<file path="src/rtl/seven_seg_scan.sv">
`default_nettype none
// ============================================================================
// Module      : seven_seg_scan
// Description : Multiplexed seven-segment display scanner. Cycles a one-hot
//               digit select through NDIG digits, each held for PRESC clocks,
//               and drives the glyph, decimal point and frame marker for the
//               digit currently selected. Display contents are taken from
//               shadow registers that are written on a LOAD strobe.
// Revision    : 1.0 - initial release
// ============================================================================
module seven_seg_scan #(
  parameter int NDIG       = 4,
  parameter int PRESC      = 1000,
  parameter bit ACTIVE_LOW = 1'b0
) (
  input  logic              clk_i,
  input  logic              rst_i,
  input  logic              en_i,
  input  logic              load_i,
  input  logic [4*NDIG-1:0] data_i,
  input  logic [NDIG-1:0]   dp_i,
  input  logic [NDIG-1:0]   blank_i,
  input  logic              hex_i,
  input  logic              lzs_i,
  output logic [6:0]        segs_o,
  output logic              dpo_o,
  output logic [NDIG-1:0]   digs_o,
  output logic              frame_o
);

  localparam int              PW         = (PRESC > 1) ? $clog2(PRESC) : 1;
  localparam int              IW         = (NDIG > 1) ? $clog2(NDIG) : 1;
  localparam logic [PW-1:0]   PRESC_LAST = PW'(PRESC - 1);
  localparam logic [IW-1:0]   IDX_LAST   = IW'(NDIG - 1);
  // Idle level of the display pins; high when the board drives them inverted.
  localparam logic [6:0]      SEGS_OFF   = {7{ACTIVE_LOW}};
  localparam logic [NDIG-1:0] DIGS_OFF   = {NDIG{ACTIVE_LOW}};

  // Scan state
  logic [PW-1:0]     presc_q, presc_d;
  logic [IW-1:0]     idx_q, idx_d;
  logic              wrap_q, wrap_d;
  logic              tick;

  // Shadow copies of the display contents
  logic [4*NDIG-1:0] data_q;
  logic [NDIG-1:0]   dp_q;
  logic [NDIG-1:0]   blank_q;

  // Output registers (already at pin polarity)
  logic [6:0]        segs_q, segs_d;
  logic              dpo_q, dpo_d;
  logic [NDIG-1:0]   digs_q, digs_d;
  logic              frame_q;

  // Selected-digit view of the shadow state
  logic [3:0]        sel_nib;
  logic              sel_dp;
  logic              sel_blank;
  logic              sel_zero_above;
  logic              zero_acc;
  logic              suppress;
  logic [NDIG-1:0]   onehot;

  // Active-high glyph for one nibble; decimal mode turns A-F into a dash.
  function automatic logic [6:0] glyph(input logic [3:0] nib, input logic hex);
    logic [6:0] g;
    case (nib)
      4'h0: g = 7'h7E;
      4'h1: g = 7'h30;
      4'h2: g = 7'h6D;
      4'h3: g = 7'h79;
      4'h4: g = 7'h33;
      4'h5: g = 7'h5B;
      4'h6: g = 7'h5F;
      4'h7: g = 7'h70;
      4'h8: g = 7'h7F;
      4'h9: g = 7'h7B;
      4'hA: g = 7'h77;
      4'hB: g = 7'h1F;
      4'hC: g = 7'h4E;
      4'hD: g = 7'h3D;
      4'hE: g = 7'h4F;
      default: g = 7'h47;
    endcase
    if (!hex && (nib > 4'd9)) begin
      g = 7'h01;
    end
    return g;
  endfunction

  // Prescaler and digit index advance; wrap_d marks the index returning to 0.
  always_comb begin
    tick    = (presc_q == PRESC_LAST);
    presc_d = tick ? '0 : presc_q + 1'b1;
    idx_d   = idx_q;
    if (tick) begin
      idx_d = (idx_q == IDX_LAST) ? '0 : idx_q + 1'b1;
    end
    wrap_d  = tick && (idx_q == IDX_LAST);
  end

  // Pick out the current digit's nibble, flags, and whether it and every
  // more-significant nibble are zero (used for leading-zero suppression).
  always_comb begin
    sel_nib        = '0;
    sel_dp         = 1'b0;
    sel_blank      = 1'b0;
    sel_zero_above = 1'b0;
    zero_acc       = 1'b1;
    onehot         = '0;
    for (int i = NDIG - 1; i >= 0; i--) begin
      zero_acc = zero_acc && (data_q[4*i +: 4] == 4'h0);
      if (idx_q == IW'(i)) begin
        sel_nib        = data_q[4*i +: 4];
        sel_dp         = dp_q[i];
        sel_blank      = blank_q[i];
        sel_zero_above = zero_acc;
        onehot[i]      = 1'b1;
      end
    end
  end

  // Compose the next pin values: blank beats suppression beats the glyph,
  // and a disabled display idles every pin while the scan carries on.
  always_comb begin
    suppress = lzs_i && (idx_q != '0) && sel_zero_above;
    segs_d   = '0;
    dpo_d    = 1'b0;
    digs_d   = '0;
    if (en_i) begin
      digs_d = onehot;
      if (!sel_blank) begin
        dpo_d  = sel_dp;
        segs_d = suppress ? 7'h00 : glyph(sel_nib, hex_i);
      end
    end
  end

  // Scan counters and shadow register capture.
  always_ff @(posedge clk_i) begin
    if (rst_i) begin
      presc_q <= '0;
      idx_q   <= '0;
      wrap_q  <= 1'b0;
      data_q  <= '0;
      dp_q    <= '0;
      blank_q <= '0;
    end else begin
      presc_q <= presc_d;
      idx_q   <= idx_d;
      wrap_q  <= wrap_d;
      if (load_i) begin
        data_q  <= data_i;
        dp_q    <= dp_i;
        blank_q <= blank_i;
      end
    end
  end

  // Output registers; polarity applied here so the pins come straight off flops.
  always_ff @(posedge clk_i) begin
    if (rst_i) begin
      segs_q  <= SEGS_OFF;
      dpo_q   <= ACTIVE_LOW;
      digs_q  <= DIGS_OFF;
      frame_q <= 1'b0;
    end else begin
      segs_q  <= segs_d ^ SEGS_OFF;
      dpo_q   <= dpo_d ^ ACTIVE_LOW;
      digs_q  <= digs_d ^ DIGS_OFF;
      frame_q <= wrap_q;
    end
  end

  assign segs_o  = segs_q;
  assign dpo_o   = dpo_q;
  assign digs_o  = digs_q;
  assign frame_o = frame_q;

endmodule
`default_nettype wire

</file>
<file path="config.mk">
export PLATFORM = asap7
export DESIGN_NAME = seven_seg_scan
export DESIGN_NICKNAME = d
export VERILOG_FILES = /design/src/rtl/seven_seg_scan.sv
export SDC_FILE = /design/constraint.sdc
export NUM_CORES = 1
export LEC_CHECK = 0
export BUFFER_PORTS_ARGS = -buffer_cell BUFx4_ASAP7_75t_R
export CAP_MARGIN = 20
export CORE_MARGIN = 1
export CORE_UTILIZATION = 30
export CORNER = TC
export DETAILED_ROUTE_END_ITERATION = 10
export PLACE_DENSITY = 0.6
export SLEW_MARGIN = 10
export SYNTH_ARGS = -nofsm -noshare
export SYNTH_HDL_FRONTEND = slang
export SYNTH_SLANG_ARGS = --single-unit
export TNS_END_PERCENT = 10
</file>
<file path="constraint.sdc">
# times in ps, capacitances in fF
create_clock -name clk_i -period 695 [get_ports clk_i]
set_clock_uncertainty 5 [all_clocks]
set_input_delay 0 -clock clk_i [delete_from_list [all_inputs] [get_ports clk_i]]
set_output_delay 0 -clock clk_i [all_outputs]
set_load 1 [all_outputs]
</file>
# After elaboration in Yosys (flattened, before gate mapping)

Memory sizes are Yosys's and may differ from the RTL's.
Index checks and enable logic that the tools add are counted.

Add/subtract/negate cells: 2
$lt $le $gt $ge: 1
Eq/ne operators: 4
Muxes and demuxes: 22
Bitwise gates (word level): 1
Reductions and logical operators: 19

Operators with widths:

| cell                  | count |
|---|---|
| $mux 1                | 17 |
| $logic_not 4->1       | 4 |
| $mux 4                | 4 |
| $add 10x1->10 const B | 1 |
| $eq 10x10->1 const B  | 1 |
| $logic_and 1x1->1     | 7 |
| $reduce_or 5->1       | 1 |
| $eq 2x2->1 const B    | 2 |
| $gt 4x4->1 const B    | 1 |
| $reduce_or 2->1       | 2 |
| $reduce_or 4->1       | 1 |
| $reduce_or 3->1       | 1 |
| $add 2x1->2 const B   | 1 |
| $eq 2x1->1 const B    | 1 |
| $logic_not 2->1       | 1 |
| $mux 2                | 1 |
| $reduce_bool 2->1     | 1 |
| $logic_not 1->1       | 1 |
| $not 1->1             | 1 |

Bits in registers: 50
Bits in read-only memories: 112
Input bits: 30
Logic and storage cells: 61
Memories kept: 1

Memories:

| name             | words | bits a word | read ports | clocked after memory_dff | write ports | RTL line | text |
|---|---|---|---|---|---|---|---|
| (name not given) | 16    | 7           | 1          | 0                        | 0           | 68       | `case (nib)` |

# Longest topological paths before layout

Gate-level depths: netlist of the first run.

Depth in word-level cells: 8
Gate-level depth with buffers: 8

# Worst setup path after synthesis of the first run

No wires, ideal clock.

Path type: register to register
From: reg presc_q[0]
To: reg presc_q[9]
Library setup time: 16.9 ps
Arrival: 249.7 ps
Data required time: 673.1 ps
Slack: 423.4 ps
Cell stages (with the launch flop): 7
Path buffers: 0
Period minus slack after synthesis: 271.6 ps
Path through: DFFHQNx1 -> OR3x1 -> OR2x2 -> OR3x1 -> OR2x2 -> XOR2x2 -> AND2x2

Longest elaborated chain between the ends: 2

Ends and longest elaborated chain:

| element                                               | RTL line | text |
|---|---|---|
| start: declaration                                    | 40       | `logic [PW-1:0] presc_q, presc_d;` |
| start signal: assignment                              | 150      | `presc_q <= presc_d;` |
| branches (longest 2 deep; another with $add 10x1->10) | n/a      |  |

Parallel ways; which one is timed is not known.
A chain may end at the register's enable or synchronous reset.

# Worst setup path in the final report of the first run

From: reg idx_q[0]
To: reg segs_q[0] (netlist: segs_o[0])

Longest elaborated chain between the ends: 8

Ends and longest elaborated chain:

| element                  | RTL line | text |
|---|---|---|
| start: declaration       | 41       | `logic [IW-1:0] idx_q, idx_d;` |
| start signal: assignment | 151      | `idx_q <= idx_d;` |
| $eq 2x2->1               | 114      | `if (idx_q == IW'(i)) begin` |
| $mux 4 (4 in series)     | 114      |  |
| $gt 4x4->1               | 86       | `if (!hex && (nib > 4'd9)) begin` |
| $logic_and 1x1->1        | 86       |  |
| $mux 1                   | 86       |  |
| end signal: assignment   | 169      | `segs_q <= segs_d ^ SEGS_OFF;` |
| end: declaration         | 51       | `logic [6:0] segs_q, segs_d;` |

Several ways; a longest one is shown, not always the timed one.

==> results of run 1 <==
-- registers in the layout, summed over array words and instances, names as in the netlist --
register / cells
dp_q: 4
digs_o: 4
wrap_q: 1
segs_o: 7
presc_q: 10
frame_o: 1
idx_q: 2
data_q: 16
dpo_o: 1
blank_q: 4
-- worst reg2reg max path, stage by stage, from the launching register on --
cell	delay, ps
DFFHQNx1	152
INVx1	59
AND5x1	46
OAI21x1	12
AND3x1	42
OA211x2	33
-- through the flow --
step,cell area [sq um],std cells,util [%],hold slack (ps)
after floorplan,33.8,256,-,-10.3
after global placement,39.3,363,35.3,16.7
after detailed placement,39.3,363,35.3,17.0
after CTS,44.1,428,39.6,3.43
after global routing,44.1,428,39.6,0.882
final,44.1,428,39.6,4.96
-- timing repair --
item,in CTS,in global routing
gates resized for setup,0,0
hold endpoints to repair,36,0
hold buffers,59,0
-- worst min-delay path by stage --
stage               slack (ps)         end  cells past startpoint  startpoint
global route               0.9   data_q[9]                      4   data_i[9]
finish                       5   data_q[1]                      4   data_i[1]
CTS                          3  blank_q[3]                      4  blank_i[3]
global placement            17    idx_q[1]                      2       rst_i
floorplan                  -10    idx_q[1]                      1       rst_i
detailed placement          17    idx_q[1]                      2       rst_i
-- per-layer routing --
layer	track usage (%)	vias to the layer above	part of all wire (%)
M6	0	0	0
M5	1.17	0	2.2
M1	-	1060	-
M7	0	-	0
M4	2.10	23	6.5
M3	8.95	82	47
M2	10.3	1256	44
-- area by class of cell --
| class | instances | area, sq um |
|---|---|---|
| multi-input combinational | 163 | 16.8 |
| timing repair buffer | 101 | 8.59 |
| sequential | 50 | 14.6 |
| clock buffer | 6 | 0.481 |
| fill | 589 | 67.3 |
| inverter | 30 | 1.34 |
| tap | 78 | 2.27 |
-- placed cells by master, fill, tap and decap left out --
| cell | instances |
|---|---|
| BUFx2 | 64 |
| DFFHQNx1 | 50 |
| NAND2x1 | 42 |
| BUFx4 | 42 |
| OA211x2 | 39 |
| INVx1 | 28 |
| AND3x1 | 12 |
| AND2x2 | 11 |
| OR3x1 | 10 |
| OA21x2 | 9 |
| OR2x2 | 5 |
| OAI21x1 | 5 |
| XOR2x2 | 3 |
| AOI21x1 | 3 |
| NOR2x2 | 3 |
| AO21x1 | 3 |
| NOR2x1 | 3 |
| XNOR2x2 | 2 |
| INVx2 | 2 |
| AND4x1 | 2 |
| AND5x1 | 2 |
| AO22x1 | 2 |
| OAI22x1 | 2 |
| OR5x1 | 1 |
| OR4x1 | 1 |
| OR2x6 | 1 |
| AO221x1 | 1 |
| OA22x2 | 1 |
| BUFx4f | 1 |
-- power breakdown --
part	internal, W	switching, W	leakage, nW	total, W
Clock	0.0000100	0.0000247	0.477	0.0000348
Sequential	0.0000889	0.00000330	11.2	0.0000922
Combinational	0.0000204	0.0000123	26.4	0.0000327
-- logic make-up after synthesis --
logic type / synth area share [%]
buf+inv: 7.15
compound gates: 22.2
xor+xnor: 2.37
flops: 43.1
simple gates: 25.2
==> impl_metrics.ini, run 1 <==
[power_and_ir_drop]
power.ir.vdd_worst_v = 0.000925
post-layout-total-power_w = 0.000160
power.leakage_nw = 38.1
power.density_mw_per_mm2 = 3620

[hold_path]
hold_class = primary input to flip-flop

[cells_and_area]
layout-drive-gt1-share_pct = 52.3
diodes = 0
synthToLayoutAreaGrowth_pct = 30.3
finalNetCount = 381

[global_routing]
first_global_vias = 2358
global_route_wire_length_before_repair_um = 992
grt_max_degree = 49
grt-ovfl-total = 0
global_route.usage.total_pct = 4.60

[worst_setup_path]
critical-path-slowest-cell = DFFHQNx1
worstPathCellList = INVx1 > AND5x1 > OAI21x1 > AND3x1 > OA211x2
critPathKind = flip-flop to flip-flop
regToRegSetupSlack_ps = 334
reg2reg_depth = 5
critPathBufInv = 1
endpoint = segs_o[0]
worstSetupPathDepth = 5
critPathRequiredTime_ps = 734
crit_family = flip-flops
crit_path_start = idx_q[0]
critical-path-max-stage-delay_ps = 152
cp_max_fo = 29
r2r-start = idx_q[0]
cp-start-kind = flip-flop
worst_ep_arrival_time_ps = 400
rr_endpoint = segs_o[0]
endpoint_kind = flip-flop

[logic_synthesis]
synth_common_cells = 50 x DFFHQNx1, 42 x NAND2x1, 39 x OA211x2
synth-main-ff-cell = DFFHQNx1
synth_top_area_cell = DFFHQNx1
ys_ff_latch = 50
synth_cells = 256
synth-warning-count = 1
synth.yosys.seq_area_share_pct = 43.1
post-synth-top-count-cell = DFFHQNx1
synth.top_cell.area_share_pct = 43.1
mappedNetlistArea_sq_um = 33.8
synth_cell_type_count = 30
postSynthAreaPerCell_sq_um = 0.132
asyncSetResetFlopFracSynth_pct = 0
synthTopCellsByArea = DFFHQNx1 43%, OA211x2 13%, NAND2x1 11%
synth.net_count = 286

[detailed_routing]
vias_per_cell = 5.66
routedWlPerCell_um = 1.39
m4_wl_post_dr_um = 39
routed-via-count = 2421
wl_m3_um = 282
drc_errors = 0
m2Wirelength_um = 260
drt_first_pass_iters = 3
starting_drt_drc_count = 71
wl_um = 596
detail-route-antenna-nets = 0

[timing]
slew_headroom_pct = 30.2
finalHoldViolCount = 0
rsz0062_at_grt = false
finalMaxSlewViolations = 0
max_freq_ghz = 2.77
final_period_minus_worst_setup_slack_ps = 361
timing.setup.tns_ps = 0
worst_pin_slew_ps = 223
final_min_period_over_clock_period_pct = 51.9
report.final.setup_viol = 0
final_critical_path_setup_slack_ps = 334

[placement]
worst_slack_after_detailed_placement_ps = 337
gp_congestion = 0.506
io_buffers = 42
dp_hpwl_um = 424

[cts]
cts_tree = built
cts_buffers = 5
clock_tree_sinks = 50
clockBufferDepth = 2
cts_max_level = 2
insertion_delay_ps = 56
clkTransAtPathRegs_ps = 41
postCtsSetupBuffers = 0
library_cell_used_as_clock_root_buffer = BUFx2

[floorplan]
dieArea_sq_um = 159
initial_util_pct = 30.4
io-pin-count = 43
die_w_um = 12.6
core-area_sq_um = 111
fp.dieH_um = 12.6
core.rowCount = 39

[run_status]
status = completed

[job]
cap_violations = 0
Note: power is estimated with default switching activity, not from simulation.
==> run 2: changes to the inputs <==
- clock period: 695 -> 370 ps (I/O delays scaled with it)
==> impl_metrics.ini, run 2 (synthesized netlist as in run 1, its figures left out) <==
[detailed_routing]
routed-via-count = 2588
drt_first_pass_iters = 3
starting_drt_drc_count = 53
detail-route-antenna-nets = 0
vias_per_cell = 5.66
routedWlPerCell_um = 1.35
drc_errors = 0
wl_um = 615

[timing]
final_period_minus_worst_setup_slack_ps = 304
final_min_period_over_clock_period_pct = 82.1
finalHoldViolCount = 0
rsz0062_at_grt = false
worst_pin_slew_ps = 198
timing.setup.tns_ps = 0
slew_headroom_pct = 38.3
max_freq_ghz = 3.29
finalMaxSlewViolations = 0
report.final.setup_viol = 0

[cts]
insertion_delay_ps = 61
clkTransAtPathRegs_ps = 54
library_cell_used_as_clock_root_buffer = BUFx2
clockBufferDepth = 2
cts_tree = built
clock_tree_sinks = 50
cts_max_level = 2
cts_buffers = 5

[power_and_ir_drop]
power.leakage_nw = 41.1
comb_power_share_pct = 20.8
share_seq_of_total_power_pct = 53.9
p_int_w = 0.000230
power.ir.vdd_worst_v = 0.00244
clock_power_share_pct = 25.3
switchingPower_w = 0.0000915
swShare_pct = 28.5
power.density_mw_per_mm2 = 6900

[cells_and_area]
synthToLayoutAreaGrowth_pct = 37.6
layout.cells.most_common_list = 88 x BUFx2, 50 x DFFHQNx1, 42 x NAND2x1, 42 x BUFx4, 39 x OA211x2
finalInstanceArea_sq_um = 46.6
most_common_cell_after_layout_fill_and_taps_aside = BUFx2
registers.top_by_ff_count = data_q
layout-drive-gt1-share_pct = 55.9
largest_reg_flops = 16
finalNetCount = 408
diodes = 0

[global_routing]
global_route_wire_length_before_repair_um = 1060
grt_max_degree = 49
first_global_vias = 2478
global_route.usage.total_pct = 4.93
grt-ovfl-total = 0

[job]
cap_violations = 0

[run_status]
status = completed

[hold_path]
hold_class = primary input to flip-flop

[floorplan]
die_w_um = 12.6
core-area_sq_um = 111
dieArea_sq_um = 159
fp.dieH_um = 12.6
io-pin-count = 43
core.rowCount = 39
initial_util_pct = 30.4

[worst_setup_path]
critical-path-slowest-cell = DFFHQNx1
critical-path-max-stage-delay_ps = 60
worst_ep_arrival_time_ps = 362
worstPathCellList = BUFx3 > NAND2x1 > OA211x2 > NOR2x2 > XNOR2x2 > OA21x2 > OA211x2
critPathRequiredTime_ps = 428
endpoint_kind = flip-flop
critPathKind = flip-flop to flip-flop
critPathBufInv = 1
crit_family = compound AO/OA/AOI/OAI gates
library_cell_appearing_most_often_on_the_critical_path = OA211x2
cp_max_fo = 29
cp-start-kind = flip-flop

[placement]
dp_hpwl_um = 425
io_buffers = 42
gp_congestion = 0.515
detailed_place.area_sq_um = 39.6
-- run 2: changes by cell type in the layout (fill, tap and decap cells not counted), sizes merged --
cell / change
CKINVDC: +1
BUF: +26
INV: +2
-- run 2: repair_timing --
action,in CTS,in global routing
hold buffers,83,0
hold endpoints to repair,37,0
setup buffers,0,0
resized for setup,0,0
-- run 2: power by group through the flow --
| stage | Combinational (W) | Clock (W) | Sequential [W] |
|---|---|---|---|
| final | 0.0000669 | 0.0000815 | 0.000173 |
| after global routing | 0.0000704 | 0.0000879 | 0.000174 |
| after CTS | 0.0000669 | 0.0000829 | 0.000173 |
| after detailed placement | 0.0000517 | 0 | 0.000180 |
| after global placement | 0.0000515 | 0 | 0.000180 |
| after floorplan | 0.0000380 | 0 | 0.000179 |
-- run 2: routing by layer --
layer,global-route usage (%),wire (um),up-vias
M2,11.1,265,1355
M5,1.30,15,0
M6,0,0,0
M7,0,0,-
M4,2.02,38,19
M1,-,-,1116
M3,9.62,296,98
-- run 2: path summary, 6_finish.rpt --
kind	from	slack (ps)	depth (start not counted)	to
max reg2reg	idx_q[0]	66	7	segs_o[3]
min	hex_i	8	4	segs_o[3]
min reg2reg	wrap_q	43	1	frame_o
max	idx_q[0]	66	7	segs_o[3]
-- run 2: per-stage QoR --
stage	power [W]	worst slack (ps)	util (%)	instances	hold slack, ps
after detailed placement	0.000232	74.1	35.5	366	17.5
after global placement	0.000232	78.1	35.5	366	17.0
final	0.000322	66.2	41.8	457	7.98
after global routing	0.000332	57.3	41.8	457	4.45
after floorplan	0.000217	98.4	-	256	-10.3
after CTS	0.000323	67.7	41.8	457	6.38
-- run 2: worst min-delay path, stage by stage --
cell and delay (ps):
BUFx2 15, BUFx4 26, OA22x2 23, OA211x2 30
-- run 2: area by class of cell --
type,count,area [sq um]
tap,78,2.27
timing repair buffer,128,10.6
fill,600,64.9
inverter,30,1.34
clock inverter,3,0.569
sequential,50,14.6
clock buffer,5,0.365
multi-input combinational,163,16.8
==> run 3: changes to the inputs <==
- PLACE_DENSITY: 0.6 -> 0.61
- clock period: 370 -> 263 ps (I/O delays scaled with it)
==> impl_metrics.ini, run 3 (synthesized netlist as in run 1, its figures left out) <==
[cts]
cts_max_level = 2
clkTransAtPathRegs_ps = 47
library_cell_used_as_clock_root_buffer = BUFx2
insertion_delay_ps = 58
clockBufferDepth = 2
clock_tree_sinks = 50
cts_tree = built
cts_buffers = 5
postCtsSetupBuffers = 0

[cells_and_area]
layout.cells.most_common_list = 85 x BUFx2, 50 x DFFHQNx1, 42 x NAND2x1, 42 x BUFx4, 39 x OA211x2
synthToLayoutAreaGrowth_pct = 42.6
finalNetCount = 423
regArea_sq_um = 14.6
layout-drive-gt1-share_pct = 57.9
most_common_cell_after_layout_fill_and_taps_aside = BUFx2
largest_reg_flops = 16
fillCellCount = 547
diodes = 0
multi_input_area_sq_um = 17.0
registers.top_by_ff_count = data_q

[timing]
worst_pin_slew_ps = 70.6
finalHoldWorstSlack_ps = 2.82
finalMaxSlewViolations = 0
final_critical_path_setup_slack_ps = -8.40
report.final.setup_viol = 7
max_freq_ghz = 3.68
final_min_period_over_clock_period_pct = 103
final_period_minus_worst_setup_slack_ps = 271
rsz0062_at_grt = true
slew_headroom_pct = 77.9
finalHoldViolCount = 0
timing.setup.tns_ps = -30.6

[global_routing]
grt_util_m3_pct = 9.74
global_route_wire_length_before_repair_um = 1060
gr-max-usage-layer = M2
first_global_vias = 2463
grt-ovfl-total = 0
grt_max_degree = 33
m2_usage_pct = 11.1
globalRoutem4Util_pct = 1.85
global_route.usage.total_pct = 4.95

[placement]
dp_hpwl_um = 452
gp_congestion = 0.537
io_buffers = 42

[worst_setup_path]
worst_ep_arrival_time_ps = 313
cp_max_fo = 10
critPathKind = flip-flop to flip-flop
critical-path-max-stage-delay_ps = 67
worstPathCellList = BUFx6f > NAND2x1 > OA211x2 > NOR2x2 > BUFx3 > OR3x1 > AOI21x1 > OA21x2
critPathBufInv = 2
crit_family = compound AO/OA/AOI/OAI gates
endpoint_kind = flip-flop
cp-start-kind = flip-flop
critical-path-slowest-cell = DFFHQNx1
critPathRequiredTime_ps = 305

[floorplan]
dieArea_sq_um = 159
core.rowCount = 39
io-pin-count = 43
die_w_um = 12.6
core-area_sq_um = 111
initial_util_pct = 30.4
fp.dieH_um = 12.6

[detailed_routing]
drc_errors = 0
detail-route-antenna-nets = 0
routed-via-count = 2668
routedWlPerCell_um = 1.37
wl_um = 648
vias_per_cell = 5.65
starting_drt_drc_count = 62
drt_first_pass_iters = 4

[power_and_ir_drop]
power.ir.vdd_worst_v = 0.00354
power.leakage_nw = 44.6
power.density_mw_per_mm2 = 9920

[job]
cap_violations = 0

[run_status]
violations = negative setup slack
status = finished, violations left

[hold_path]
hold_class = primary input to flip-flop
==> run 3: where the power goes <==
part | internal (W) | switching, W
clock network | 0.0000624 | 0.0000735
registers | 0.000235 | 0.00000791
logic | 0.0000634 | 0.0000365
==> run 3: path summary, 6_finish.rpt <==
path	startpoint	end	slack [ps]	depth (start not counted)
max	idx_q[0]	segs_o[5]	-8	8
min	data_i[3]	data_q[3]	3	4
max reg2reg	idx_q[0]	segs_o[5]	-8	8
min reg2reg	wrap_q	frame_o	43	1
==> run 3: per-layer routing <==
metal / up-vias / wire (um)
M7: - / 0
M5: 0 / 15
M4: 19 / 39
M6: 0 / 0
M3: 98 / 319
M2: 1404 / 273
M1: 1147 / -
==> run 3: layout make-up <==
cell class                 instances  area share (%)
sequential                        50            30.2
clock inverter                     1           0.151
multi-input combinational        164            35.2
inverter                          30            2.78
timing repair buffer             142            25.1
clock buffer                       7            1.81
tap                               78            4.71
==> run 3: repair_timing <==
| item | CTS | global route |
|---|---|---|
| gates resized for setup | 3 | 0 |
| pin swaps | 2 | 1 |
| endpoints found under the hold margin | 36 | 11 |
| hold buffers | 67 | 11 |
| endpoints found under the setup margin | 7 | 9 |
| cloned | 2 | 0 |
==> run 3: worst register-to-register path: stages (launching register included) <==
cell	delay (ps)
DFFHQNx1	67
BUFx6f	30
NAND2x1	13
OA211x2	36
NOR2x2	19
BUFx3	25
OR3x1	31
AOI21x1	13
OA21x2	23
==> run 3: through the flow <==
stage / setup WS [ps] / util [%] / total power [W] / instance area, sq um / cells
after floorplan: -6.86 / - / 0.000306 / 33.8 / 256
after global placement: -1.19 / 37.1 / 0.000332 / 41.3 / 384
after detailed placement: -4.44 / 37.1 / 0.000333 / 41.3 / 384
after CTS: -7.04 / 42.6 / 0.000478 / 47.5 / 461
after global routing: -18.1 / 43.3 / 0.000493 / 48.3 / 472
final: -8.40 / 43.3 / 0.000479 / 48.3 / 472
